[src/rtl/alu_req_arbiter.sv]
// alu_req_arbiter: round-robin sequencer sharing one 4-bit ALU between two requesters with ack watchdog
module alu_req_arbiter #(
  parameter int ACK_TIMEOUT = 15,
  parameter int TO_W = 4
) (
  input  logic       clk,
  input  logic       rst,
  input  logic [1:0] req,
  input  logic [3:0] op0,
  input  logic [3:0] a0,
  input  logic [3:0] b0,
  input  logic [3:0] op1,
  input  logic [3:0] a1,
  input  logic [3:0] b1,
  output logic [1:0] gnt,
  output logic [1:0] rsp_valid,
  input  logic [1:0] rsp_ack,
  output logic [3:0] rsp_out,
  output logic       rsp_cout,
  output logic [3:0] alu_opcode,
  output logic [3:0] alu_a,
  output logic [3:0] alu_b,
  input  logic [3:0] alu_out,
  input  logic       alu_cout,
  output logic       busy,
  output logic       timeout_err,
  output logic [7:0] op_count
);
  typedef enum logic [1:0] {IDLE, EXEC, RESP} state_t;
  state_t state;
  logic winner;
  logic last;
  logic [TO_W-1:0] wd;
  logic pick;
  logic ack_hit;
  logic expire;
  // winner selection: lone requester wins, contention goes to the one not served last
  always_comb begin
    pick = (req == 2'b11) ? ~last : req[1];
    ack_hit = rsp_ack[winner];
    expire = (ACK_TIMEOUT > 0) && (wd == TO_W'(ACK_TIMEOUT - 1));
  end
  assign busy = state != IDLE;
  // grant, operand launch, result capture and response handshake
  always_ff @(posedge clk or posedge rst) begin
    if (rst) begin
      state <= IDLE;
      winner <= 1'b0;
      last <= 1'b1;
      wd <= '0;
      gnt <= 2'b00;
      rsp_valid <= 2'b00;
      rsp_out <= 4'h0;
      rsp_cout <= 1'b0;
      alu_opcode <= 4'h0;
      alu_a <= 4'h0;
      alu_b <= 4'h0;
      timeout_err <= 1'b0;
      op_count <= 8'h00;
    end else begin
      case (state)
        IDLE: if (req != 2'b00) begin
          alu_opcode <= pick ? op1 : op0;
          alu_a <= pick ? a1 : a0;
          alu_b <= pick ? b1 : b0;
          gnt <= pick ? 2'b10 : 2'b01;
          winner <= pick;
          state <= EXEC;
        end
        EXEC: begin
          gnt <= 2'b00;
          rsp_out <= alu_out;
          rsp_cout <= alu_cout;
          rsp_valid <= winner ? 2'b10 : 2'b01;
          wd <= '0;
          state <= RESP;
        end
        RESP: if (ack_hit) begin
          rsp_valid <= 2'b00;
          last <= winner;
          op_count <= op_count + 8'd1;
          wd <= '0;
          state <= IDLE;
        end else if (expire) begin
          rsp_valid <= 2'b00;
          timeout_err <= 1'b1;
          last <= winner;
          wd <= '0;
          state <= IDLE;
        end else if (ACK_TIMEOUT > 0) begin
          wd <= wd + 1'b1;
        end
        default: state <= IDLE;
      endcase
    end
  end
endmodule

[config.mk]
export PLATFORM = asap7
export DESIGN_NAME = alu_req_arbiter
export DESIGN_NICKNAME = d
export VERILOG_FILES = /design/src/rtl/alu_req_arbiter.sv
export SDC_FILE = /design/constraint.sdc
export NUM_CORES = 1
export LEC_CHECK = 0
export ABC_AREA = 1
export BUFFER_PORTS_ARGS = -buffer_cell BUFx2_ASAP7_75t_R
export CAP_MARGIN = 5
export CORE_ASPECT_RATIO = 0.75
export CORE_MARGIN = 1.2
export CORE_UTILIZATION = 45
export CORNER = BC
export DETAILED_ROUTE_END_ITERATION = 7
export PLACE_DENSITY_LB_ADDON = 0.2
export SYNTH_ARGS = -nofsm -noshare
export SYNTH_HDL_FRONTEND = slang
export SYNTH_SLANG_ARGS = --single-unit
[constraint.sdc]
# times in ps, capacitances in fF
create_clock -name clk -period 350 [get_ports clk]
set_clock_uncertainty 20 [all_clocks]
set_input_delay 17.5 -clock clk [delete_from_list [all_inputs] [get_ports clk]]
set_output_delay 17.5 -clock clk [all_outputs]
set_load 10 [all_outputs]
==> results.md, run 1 <==
* Total die area at around 120 sq um
* Async SR Flop Fraction at 100%
* CP max-delay cell: DFFASRHQNx1
* Clock sinks at 38
* Max incr delay on CP at around 70 ps
* Total track usage at 6.88%
* Htree depth at 2
* Die Y at roughly 9.7 microns
* Die W at between 10 and 15 microns
* Largest area contributor in the netlist: DFFASRHQNx1
* CTS Buf Count at 5
* Worst Tran Pin Value at 152 ps
* PwrDens at 23900 nW/um^2
* Clock slew at reported path FFs at between 20 and 25 ps
* Vias in the first global route at around 2500
* # rows at 26
* Final setup vio count at 0
* Nets@finish at around 440
* Setup ws final at between 70 and 80 ps
* Critical Path, Cell by Cell: NAND2x2 > NOR2x1 > BUFx3 > OAI21x1 > BUFx2 > OAI21x1 > BUFx2
* Maximum clock insertion buffer count at 2
* 1st-pass router iterations at 2
* Top-Level Pins at between 60 and 70
* Residual DRC at 0
* Maxcap violations at 0
* DP Worst Slack at ~110 ps
* Setup TNS at 0 ps
* CTS root buf: BUFx2
* Mapped Avg Cell Area at around 0.13 sq um
* Library cells used by synthesis at 23
* Worst r2r src: state[1]
* CP Launch Type: flip-flop
* Antenna cells at 0
* Top post-synthesis cells by area: DFFASRHQNx1 (45%), OAI21x1 (12%), INVx1 (7.5%)
* Via count at ~2500
* Hpwl dp at ~470 microns
* Seq/Total Area, Yosys at between 40% and 50%
* Layout cell share with drive strength beyond 1 at approximately two fifths
* Type of the worst setup path: reg2reg
* CTS tree: built
* Synth top area share at 44.7%
* Critical Path AT at between 200 and 300 ps
* Worst setup path startpoint: state[1]
* Final Non-Filler Cells at about 460
* Syn Inst Count at approximately 240
* Status: finished with violations
* Final ANT Viol Nets at 0
* Worst hold slack at -0.880 ps
* RePlAce Congestion at 0.565
* Failing checks: negative hold slack
* RSZ-0062 raised after global routing: false
* Worst-Skew Late Latency at 38 ps
* Final max-slew violation count at 0
* Vias/cell at around 5.5
* HP Class: in2async
* P&R area growth vs syn at 38.5%
* Total grt overflow at 0
* Final hold violations at 2
* Post-synth design cell area at ~32 sq um
* Synthesis-stage register bit count at 38
* Top cells by count, synth: INVx1 (55), DFFASRHQNx1 (38), OAI21x1 (34), NOR2x1 (27), NAND2x1 (23)
* Placed cells at 390
* Critical Path RT at roughly 360 ps
* Crit-path max FO at 16
* Hold-fix buffers, CTS at 64
* Drt wl/cell at approximately 1.4 microns
* WL final at 634 microns
* Count leader, synth: INVx1
* Worst slew margin at a little over half
* F_max at roughly 3700 MHz
* Core Box Area at roughly 68 sq um
* Setup crit end kind: flip-flop
* Largest net degree at the start of global routing at 27
* # Post-CTS Setup Buffers at 0
* Crit share post-route at around 77%
* Starting density of the core at approximately 47%
* First-pass GRT wire length at around 1.1 mm
* Fin crit period at between 200 and 300 ps
* IO buf count at 65
* Initial DRC count at 36
* Synth Flop Type: DFFASRHQNx1
* Post-cts repair resize count at 0
* VDD IR-drop max at 6.68 mV
* YS warnings at 1
* Leakage at between 0.02 and 0.025 uW
-- worst max-delay path: cells and delay by family (launching register included) --
kind	cells	cell delay (ps)
flip-flops	1	70
AO/OA/AOI/OAI	2	18
buffers and inverters	3	72
AND/OR/NAND/NOR	2	70
-- per-layer routing --
metal  routed length (microns)  track usage [%]
M2                         244             15.3
M3                         287             12.8
M4                          59             2.37
M5                          44             3.32
M6                           0                0
M7                           0                0
-- layout make-up --
cell class / count / area, sq um
multi-input combinational: 138 / 14.4
tie: 38 / 1.66
inverter: 57 / 2.55
sequential: 38 / 14.4
fill: 411 / 23.6
tap: 52 / 1.52
clock buffer: 7 / 0.510
timing repair buffer: 131 / 9.58
-- stage by stage --
step,area (sq um),utilization [%],hold slack (ps),total power [uW]
2_1_floorplan,33.9,-,8.70,844
3_3_place_gp,39.5,57.8,17.1,930
3_5_place_dp,39.5,57.8,17.4,935
4_1_cts,44.6,65.4,0.163,1070
5_1_grt,44.6,65.4,0.00625,1100
6_report,44.6,65.4,-0.880,1070
-- power by group --
group / switching (uW) / internal, uW / leakage, uW
Combinational: 440 / 226 / 0.0168
Sequential: 70.0 / 251 / 0.00431
Clock: 50.3 / 26.6 / 0.000304
-- cells by family (layout without fill, tap and decap cells) --
logic type      Yosys count  count (layout)  share of synthesized area [%]
compound gates           52              52                           18.1
xor+xnor                  7               7                           3.53
buf+inv                  64             195                           10.4
flops                    38              38                           44.7
other cells               1              38                          0.136
simple gates             79              79                           23.1
-- path summary, 6_finish.rpt --
check                              endpoint  depth (start not counted)  slack [ps]
worst min-delay path               alu_b[0]                          3        -0.9
worst max-delay path               alu_b[3]                          7          80
worst max register to register     alu_b[3]                          7          80
min in group clk                 rsp_out[2]                          5           3
max in group asynchronous          alu_a[2]                          4         239
worst min register to register  timeout_err                          1          18
-- placed cells by master (no fill, tap or decap) --
cell type / netlist / final
AND2x2: 15 / 15
AND3x1: 6 / 6
AO21x1: 9 / 9
AO22x1: 2 / 2
AOI21x1: 7 / 7
BUFx2: 2 / 136
BUFx3: 1 / 2
DFFASRHQNx1: 38 / 38
INVx1: 55 / 55
INVx2: 1 / 1
INVx4: 1 / 1
NAND2x1: 23 / 23
NAND2x2: 2 / 2
NAND3x1: 2 / 2
NOR2x1: 27 / 27
NOR2x2: 1 / 1
NOR3x1: 3 / 3
OAI21x1: 34 / 34
TIEHIx1: 1 / 38
XNOR2x2: 1 / 1
XOR2x1: 1 / 1
XOR2x2: 5 / 5
-- flip-flops by register name (all words and copies together), names as in the netlist --
signal	flops
op_count	8
alu_a	4
alu_b	4
alu_opcode	4
rsp_out	4
wd	4
gnt	2
rsp_valid	2
state	2
last	1
rsp_cout	1
timeout_err	1
winner	1
No activity file was read; power rests on OpenSTA's default activity.
==> run 2: changes to the inputs <==
Clock period 350 ps to 250 ps, I/O delays scaled along.
==> run 2 against run 1 <==
  * Hold slack improved by 2.1 ps
  * Sequential power up 40%
  * Worst setup slack got worse by 45 ps
  * Wire length up 8.8%
  * Maximum frequency rose by 25%
  * Die area is the same
  * Utilization grew 3.7 points
  * Register-to-register slack worse by 45 ps
  * The flow now finishes without violations
  * Largest cell class unchanged
  * Highest routed layer unchanged
  * Via count grew 8.9%
==> results.md, run 2 (synthesis gave the netlist of run 1 again) <==
* Worst Tran Pin Value at 63.9 ps (was 152 ps)
* Status: finished, final reports clean (was finished with violations)
* Number of flip-flops in the largest register at 8 (unchanged)
* Hold Path Origin: op1[3]
* Htree depth at 2 (unchanged)
* Layout cell share with drive strength beyond 1 at 43.9% (was 40.1%)
* Hpwl dp at 475 microns (was 468 microns)
* Top-Level Pins at 66 (unchanged)
* VDD IR-drop max at 10.4 mV (was 6.68 mV)
* Final ANT Viol Nets at 0 (unchanged)
* Clock sinks at 38 (unchanged)
* F_max at 4630 MHz (was 3700 MHz)
* Critical Path AT at 224 ps (was 276 ps)
* Die W at 12.2 microns (unchanged)
* Crit path buf inv count at 3 (unchanged)
* CTS tree: built (unchanged)
* Fin crit period at 216 ps (was 270 ps)
* Final Non-Filler Cells at 489 (was 461)
* HP Class: in2reg (was in2async)
* Critical Path RT at 258 ps (was 356 ps)
* Worst slew margin at 80.0% (was 52.5%)
* Largest Register: op_count (unchanged)
* Starting density of the core at 47.2% (unchanged)
* Design Area, Final at 47.1 sq um (was 44.6 sq um)
* DP Worst Slack at 49.8 ps (was 110 ps)
* Worst setup path startpoint: state[1] (unchanged)
* Total die area at 118 sq um (unchanged)
* Via count at 2757 (was 2531)
* CP top delay family: flip-flops (was buffers and inverters)
* Vias/cell at 5.64 (was 5.49)
* Setup TNS at 0 ps (unchanged)
* Critical Path, Cell by Cell: NAND2x2 > NOR2x1 > BUFx6f > OAI21x1 > BUFx2 > OAI21x1 > BUFx2 (was NAND2x2 > NOR2x1 > BUFx3 > OAI21x1 > BUFx2 > OAI21x1 > BUFx2)
* CTS root buf: BUFx2 (unchanged)
* WL final at 690 microns (was 634 microns)
* Crit-path max FO at 25 (was 16)
* Crit share post-route at 86.4% (was 77.3%)
* Total track usage at 7.43% (was 6.88%)
* Most common cell after layout, fill and taps aside: BUFx2 (unchanged)
* PwrDens at 33400 nW/um^2 (was 23900 nW/um^2)
* Type of the worst setup path: reg2reg (unchanged)
* Drt wl/cell at 1.41 microns (was 1.38 microns)
* Vias in the first global route at 2675 (was 2504)
* 1st-pass router iterations at 4 (was 2)
* IO buf count at 65 (unchanged)
* P&R area growth vs syn at 46.2% (was 38.5%)
* Area after DPL at 39.7 sq um (was 39.5 sq um)
* Worst r2r src: state[1] (unchanged)
* Maxcap violations at 0 (unchanged)
* Setup ws final at 34.0 ps (was 79.5 ps)
* CTS Buf Count at 5 (unchanged)
* First-pass GRT wire length at 1.17 mm (was 1.09 mm)
* RePlAce Congestion at 0.576 (was 0.565)
* Max incr delay on CP at 70 ps (about the same)
* CP max-delay cell: DFFASRHQNx1 (unchanged)
* CP Launch Type: flip-flop (unchanged)
* Worst hold slack at 1.27 ps (was -0.880 ps)
* Clock slew at reported path FFs at 27 ps (was 24 ps)
* Final setup vio count at 0 (unchanged)
* Final hold violations at 0 (was 2)
* Initial DRC count at 49 (was 36)
* RSZ-0062 raised after global routing: false (unchanged)
* Fill count at 372 (was 411)
* Total grt overflow at 0 (unchanged)
* Worst hold stages at 7
* # rows at 26 (unchanged)
* Core Box Area at 68.2 sq um (unchanged)
* Reg2reg end: alu_b[3] (unchanged)
* Setup crit end kind: flip-flop (unchanged)
* Register-to-Register Path Depth at 7 (unchanged)
* Placed cells at 391 (was 390)
* Reg2reg setup slack at 34 ps (was 80 ps)
* Leakage at 0.0233 uW (was 0.0214 uW)
* Worst-Skew Late Latency at 39 ps (was 38 ps)
* # Post-CTS Setup Buffers at 0 (unchanged)
* Largest net degree at the start of global routing at 27 (unchanged)
* Die Y at 9.73 microns (unchanged)
* Nets@finish at 471 (was 444)
* Final max-slew violation count at 0 (unchanged)
* Maximum clock insertion buffer count at 2 (unchanged)
* Most frequent cells in the layout: BUFx2 (160), INVx1 (55), DFFASRHQNx1 (38), TIEHIx1 (38), OAI21x1 (34) (was BUFx2 (136), INVx1 (55), DFFASRHQNx1 (38), TIEHIx1 (38), OAI21x1 (34))
* Hold EP: alu_opcode[3]
* Antenna cells at 0 (unchanged)
* Residual DRC at 0 (unchanged)
run 2: cell count changes in the layout (fill, tap and decap cells not counted), sizes merged:
cell / change
INV: +1
BUF: +27
run 2: cell type report:
cell class / instances / area, sq um / share of cell area (%)
tie: 38 / 1.66 / 3.53
timing repair buffer: 158 / 11.7 / 24.8
inverter: 57 / 2.55 / 5.41
clock inverter: 1 / 0.0729 / 0.155
sequential: 38 / 14.4 / 30.6
multi-input combinational: 138 / 14.4 / 30.6
tap: 52 / 1.52 / 3.22
clock buffer: 7 / 0.831 / 1.76
run 2: routing by layer:
metal	share of wire [%]	track usage, %	up-vias	wire (microns)
M7	0	0	-	0
M6	0	0	0	0
M5	6.1	3.15	0	42
M4	9.1	2.64	48	63
M3	49	15.0	155	338
M2	36	15.4	1482	245
M1	-	-	1072	-
run 2: metrics by stage:
| step | utilization (%) | total power, uW |
|---|---|---|
| 4_1_cts | 69.0 | 1570 |
| 6_report | 69.1 | 1570 |
| 3_3_place_gp | 58.1 | 1300 |
| 3_5_place_dp | 58.1 | 1310 |
| 5_1_grt | 69.1 | 1630 |
| 2_1_floorplan | - | 1180 |
run 2: worst reg2reg max path, stage delays in order, from the launching register on:
cell         delay (ps)
DFFASRHQNx1          70
NAND2x2              11
NOR2x1               20
BUFx6f               30
OAI21x1              18
BUFx2                17
OAI21x1               5
BUFx2                15
run 2: worst max path at each step:
stage	cells past startpoint	slack [ps]	end
floorplan	5	57	alu_a[0]
global placement	5	53	op_count[1]
CTS	7	36	alu_opcode[0]
global route	7	27	alu_b[0]
finish	7	34	alu_b[3]
detailed placement	5	50	op_count[1]
run 2: timing repair:
item                      4_1_cts  5_1_grt
hold buffers                   89        1
resized for setup               0        0
hold endpoints to repair       45        1
run 2: report_power, final:
part | internal [uW] | switching, uW | total [uW]
registers | 352 | 97.7 | 450
logic | 334 | 628 | 962
clock network | 83.3 | 78.2 | 161
total | 770 | 804 | 1570
==> run 3: changes to the inputs <==
Clock period 250 ps to 260 ps, I/O delays scaled along.
==> run 3 against run 2 <==
  * First-iteration DRC count is 31% lower
  * Utilization down 1.3 points
  * Worst setup slack improved by 7.0 ps
  * Sequential power shrank 4%
  * Critical path depth unchanged
  * Cell count down 2.2%
  * Clock power is 11% lower
  * Wire length is 7.1% lower
  * Critical endpoint is now alu_a[1]
  * Hold slack improved by 0.74 ps
==> results.md, run 3 (synthesis gave the netlist of run 1 again) <==
* Status: finished, final reports clean (unchanged)
* VDD IR-drop max at 9.80 mV (was 10.4 mV)
* Pint at 728 uW (was 770 uW)
* Worst-Skew Late Latency at 38 ps (was 39 ps)
* HP Class: in2async (was in2reg)
* Reg2reg end: alu_a[1] (was alu_b[3])
* F_max at 4570 MHz (was 4630 MHz)
* Max incr delay on CP at 70 ps (about the same)
* Die Y at 9.73 microns (unchanged)
* Vias/cell at 5.33 (was 5.64)
* Final setup vio count at 0 (unchanged)
* Total grt overflow at 0 (unchanged)
* Total track usage at 6.92% (was 7.43%)
* Crit-path max FO at 25 (unchanged)
* Antenna cells at 0 (unchanged)
* Largest Register: op_count (unchanged)
* Clock power frac at 9.7% (was 10.3%)
* Drt wl/cell at 1.34 microns (was 1.41 microns)
* CTS tree: built (unchanged)
* CP max-delay cell: DFFASRHQNx1 (unchanged)
* Critical Path, Cell by Cell: NAND2x2 > NOR2x1 > BUFx6f > OAI21x1 > BUFx2 > OAI21x1 > BUFx2 (unchanged)
* Maximum clock insertion buffer count at 2 (unchanged)
* CTS Buf Count at 5 (unchanged)
* P&R area growth vs syn at 43.4% (was 46.2%)
* # rows at 26 (unchanged)
* CTS root buf: BUFx2 (unchanged)
* Fin crit period at 219 ps (was 216 ps)
* Top-Level Pins at 66 (unchanged)
* Most common cell after layout, fill and taps aside: BUFx2 (unchanged)
* Worst Tran Pin Value at 64.0 ps (was 63.9 ps)
* RSZ-0062 raised after global routing: false (unchanged)
* Clock sinks at 38 (unchanged)
* Reg2reg setup slack at 41 ps (was 34 ps)
* Initial DRC count at 34 (was 49)
* Post-cts repair resize count at 0 (unchanged)
* Final hold violations at 0 (unchanged)
* Critical Path RT at 267 ps (was 258 ps)
* Reg area at 14.4 sq um (unchanged)
* Worst setup path startpoint: state[1] (unchanged)
* IO buf count at 65 (unchanged)
* Leakage at 0.0226 uW (was 0.0233 uW)
* Overall power at 1490 uW (was 1570 uW)
* Worst r2r src: state[1] (unchanged)
* Critical Path AT at 226 ps (was 224 ps)
* Crit path to: alu_a[1] (was alu_b[3])
* PwrDens at 32300 nW/um^2 (was 33400 nW/um^2)
* CP Launch Type: flip-flop (unchanged)
* Maxcap violations at 0 (unchanged)
* Number of flip-flops in the largest register at 8 (unchanged)
* Register-to-Register Path Depth at 7 (unchanged)
* RePlAce Congestion at 0.576 (about the same)
* Starting density of the core at 47.2% (unchanged)
* Htree depth at 2 (unchanged)
* Hpwl dp at 466 microns (was 475 microns)
* Sw frac at 51.2% (was 51.1%)
* Residual DRC at 0 (unchanged)
* Largest net degree at the start of global routing at 27 (unchanged)
* Clock slew at reported path FFs at 25 ps (was 27 ps)
* Most frequent cells in the layout: BUFx2 (150), INVx1 (55), DFFASRHQNx1 (38), TIEHIx1 (38), OAI21x1 (34) (was BUFx2 (160), INVx1 (55), DFFASRHQNx1 (38), TIEHIx1 (38), OAI21x1 (34))
* Crit share post-route at 84.2% (was 86.4%)
* Sequential share of power at 29.0% (was 28.6%)
* Via count at 2548 (was 2757)
* First-pass GRT wire length at 1.08 mm (was 1.17 mm)
* Fill count at 364 (was 372)
* Vias in the first global route at 2552 (was 2675)
* Logic pwr share at 61.4% (was 61.2%)
* Setup TNS at 0 ps (unchanged)
* Layout cell share with drive strength beyond 1 at 42.5% (was 43.9%)
* Multi-input logic area at 14.4 sq um (unchanged)
* Final ANT Viol Nets at 0 (unchanged)
* Worst slew margin at 80.0% (about the same)
* Core Box Area at 68.2 sq um (unchanged)
* Final max-slew violation count at 0 (unchanged)
* Type of the worst setup path: reg2reg (unchanged)
* Die W at 12.2 microns (unchanged)
* Setup crit end kind: flip-flop (unchanged)
* Sw power at 763 uW (was 804 uW)
* Nets@finish at 460 (was 471)
* 1st-pass router iterations at 4 (unchanged)
* WL final at 641 microns (was 690 microns)
* Total die area at 118 sq um (unchanged)
[run 3: cell types whose count changed in the layout (fill, tap and decap cells not counted), sizes merged]
cell	delta
BUF	-10
INV	-1
[run 3: per-stage QoR]
step                      setup slack (ps)  hold slack (ps)  utilization (%)  instance area (sq um)  cells
after floorplan                       66.8             4.20                -                   33.9    278
after global placement                62.5             14.4             58.1                   39.6    391
after detailed placement              60.0             14.6             58.1                   39.6    391
after CTS                             47.7            0.413             67.7                   46.2    478
after global routing                  35.0            0.638             67.7                   46.2    478
final                                 41.0             2.00             67.7                   46.2    478
[run 3: worst min-delay path by stage]
stage	slack [ps]	cells after the start	from	end
floorplan	4	2	alu_out[0]	rsp_out[0]
global placement	14	2	rst	alu_b[0]
detailed placement	15	2	rst	alu_b[0]
CTS	0.4	5	req[0]	state[0]
global route	0.6	5	req[0]	state[0]
finish	2	6	rst	last
[run 3: worst max-delay path: cells and delay by family (launching register included)]
family / cells / cell delay, ps
flops: 1 / 70
buf+inv: 3 / 61
simple gates: 2 / 30
compound gates: 2 / 19
[run 3: power by group through the flow]
stage / sequential, uW / clock [uW] / combinational (uW)
detailed placement: 439 / 0 / 819
finish: 432 / 144 / 915
floorplan: 418 / 0 / 718
global placement: 438 / 0 / 815
global route: 439 / 153 / 950
CTS: 432 / 145 / 915
[run 3: layout make-up]
type,instances,share of cell area [%]
Timing Repair Buffer,147,23.4
Tap cell,52,3.28
Sequential cell,38,31.2
Clock buffer,8,1.83
Inverter,57,5.52
Multi-Input combinational cell,138,31.2
Tie cell,38,3.60
[run 3: metal layers]
metal  global-route usage, %  wire length, microns  vias up
M2                      14.9                   244     1323
M3                      13.1                   291      124
M4                      2.34                    54       50
M6                         0                     0        0
M7                         0                     0        -
M5                      3.66                    50        0
M1                         -                     -     1051
[run 3: repair_timing]
action                    in CTS  in global routing
hold endpoints to repair      41                  0
setup buffers                  0                  0
hold buffers                  79                  0
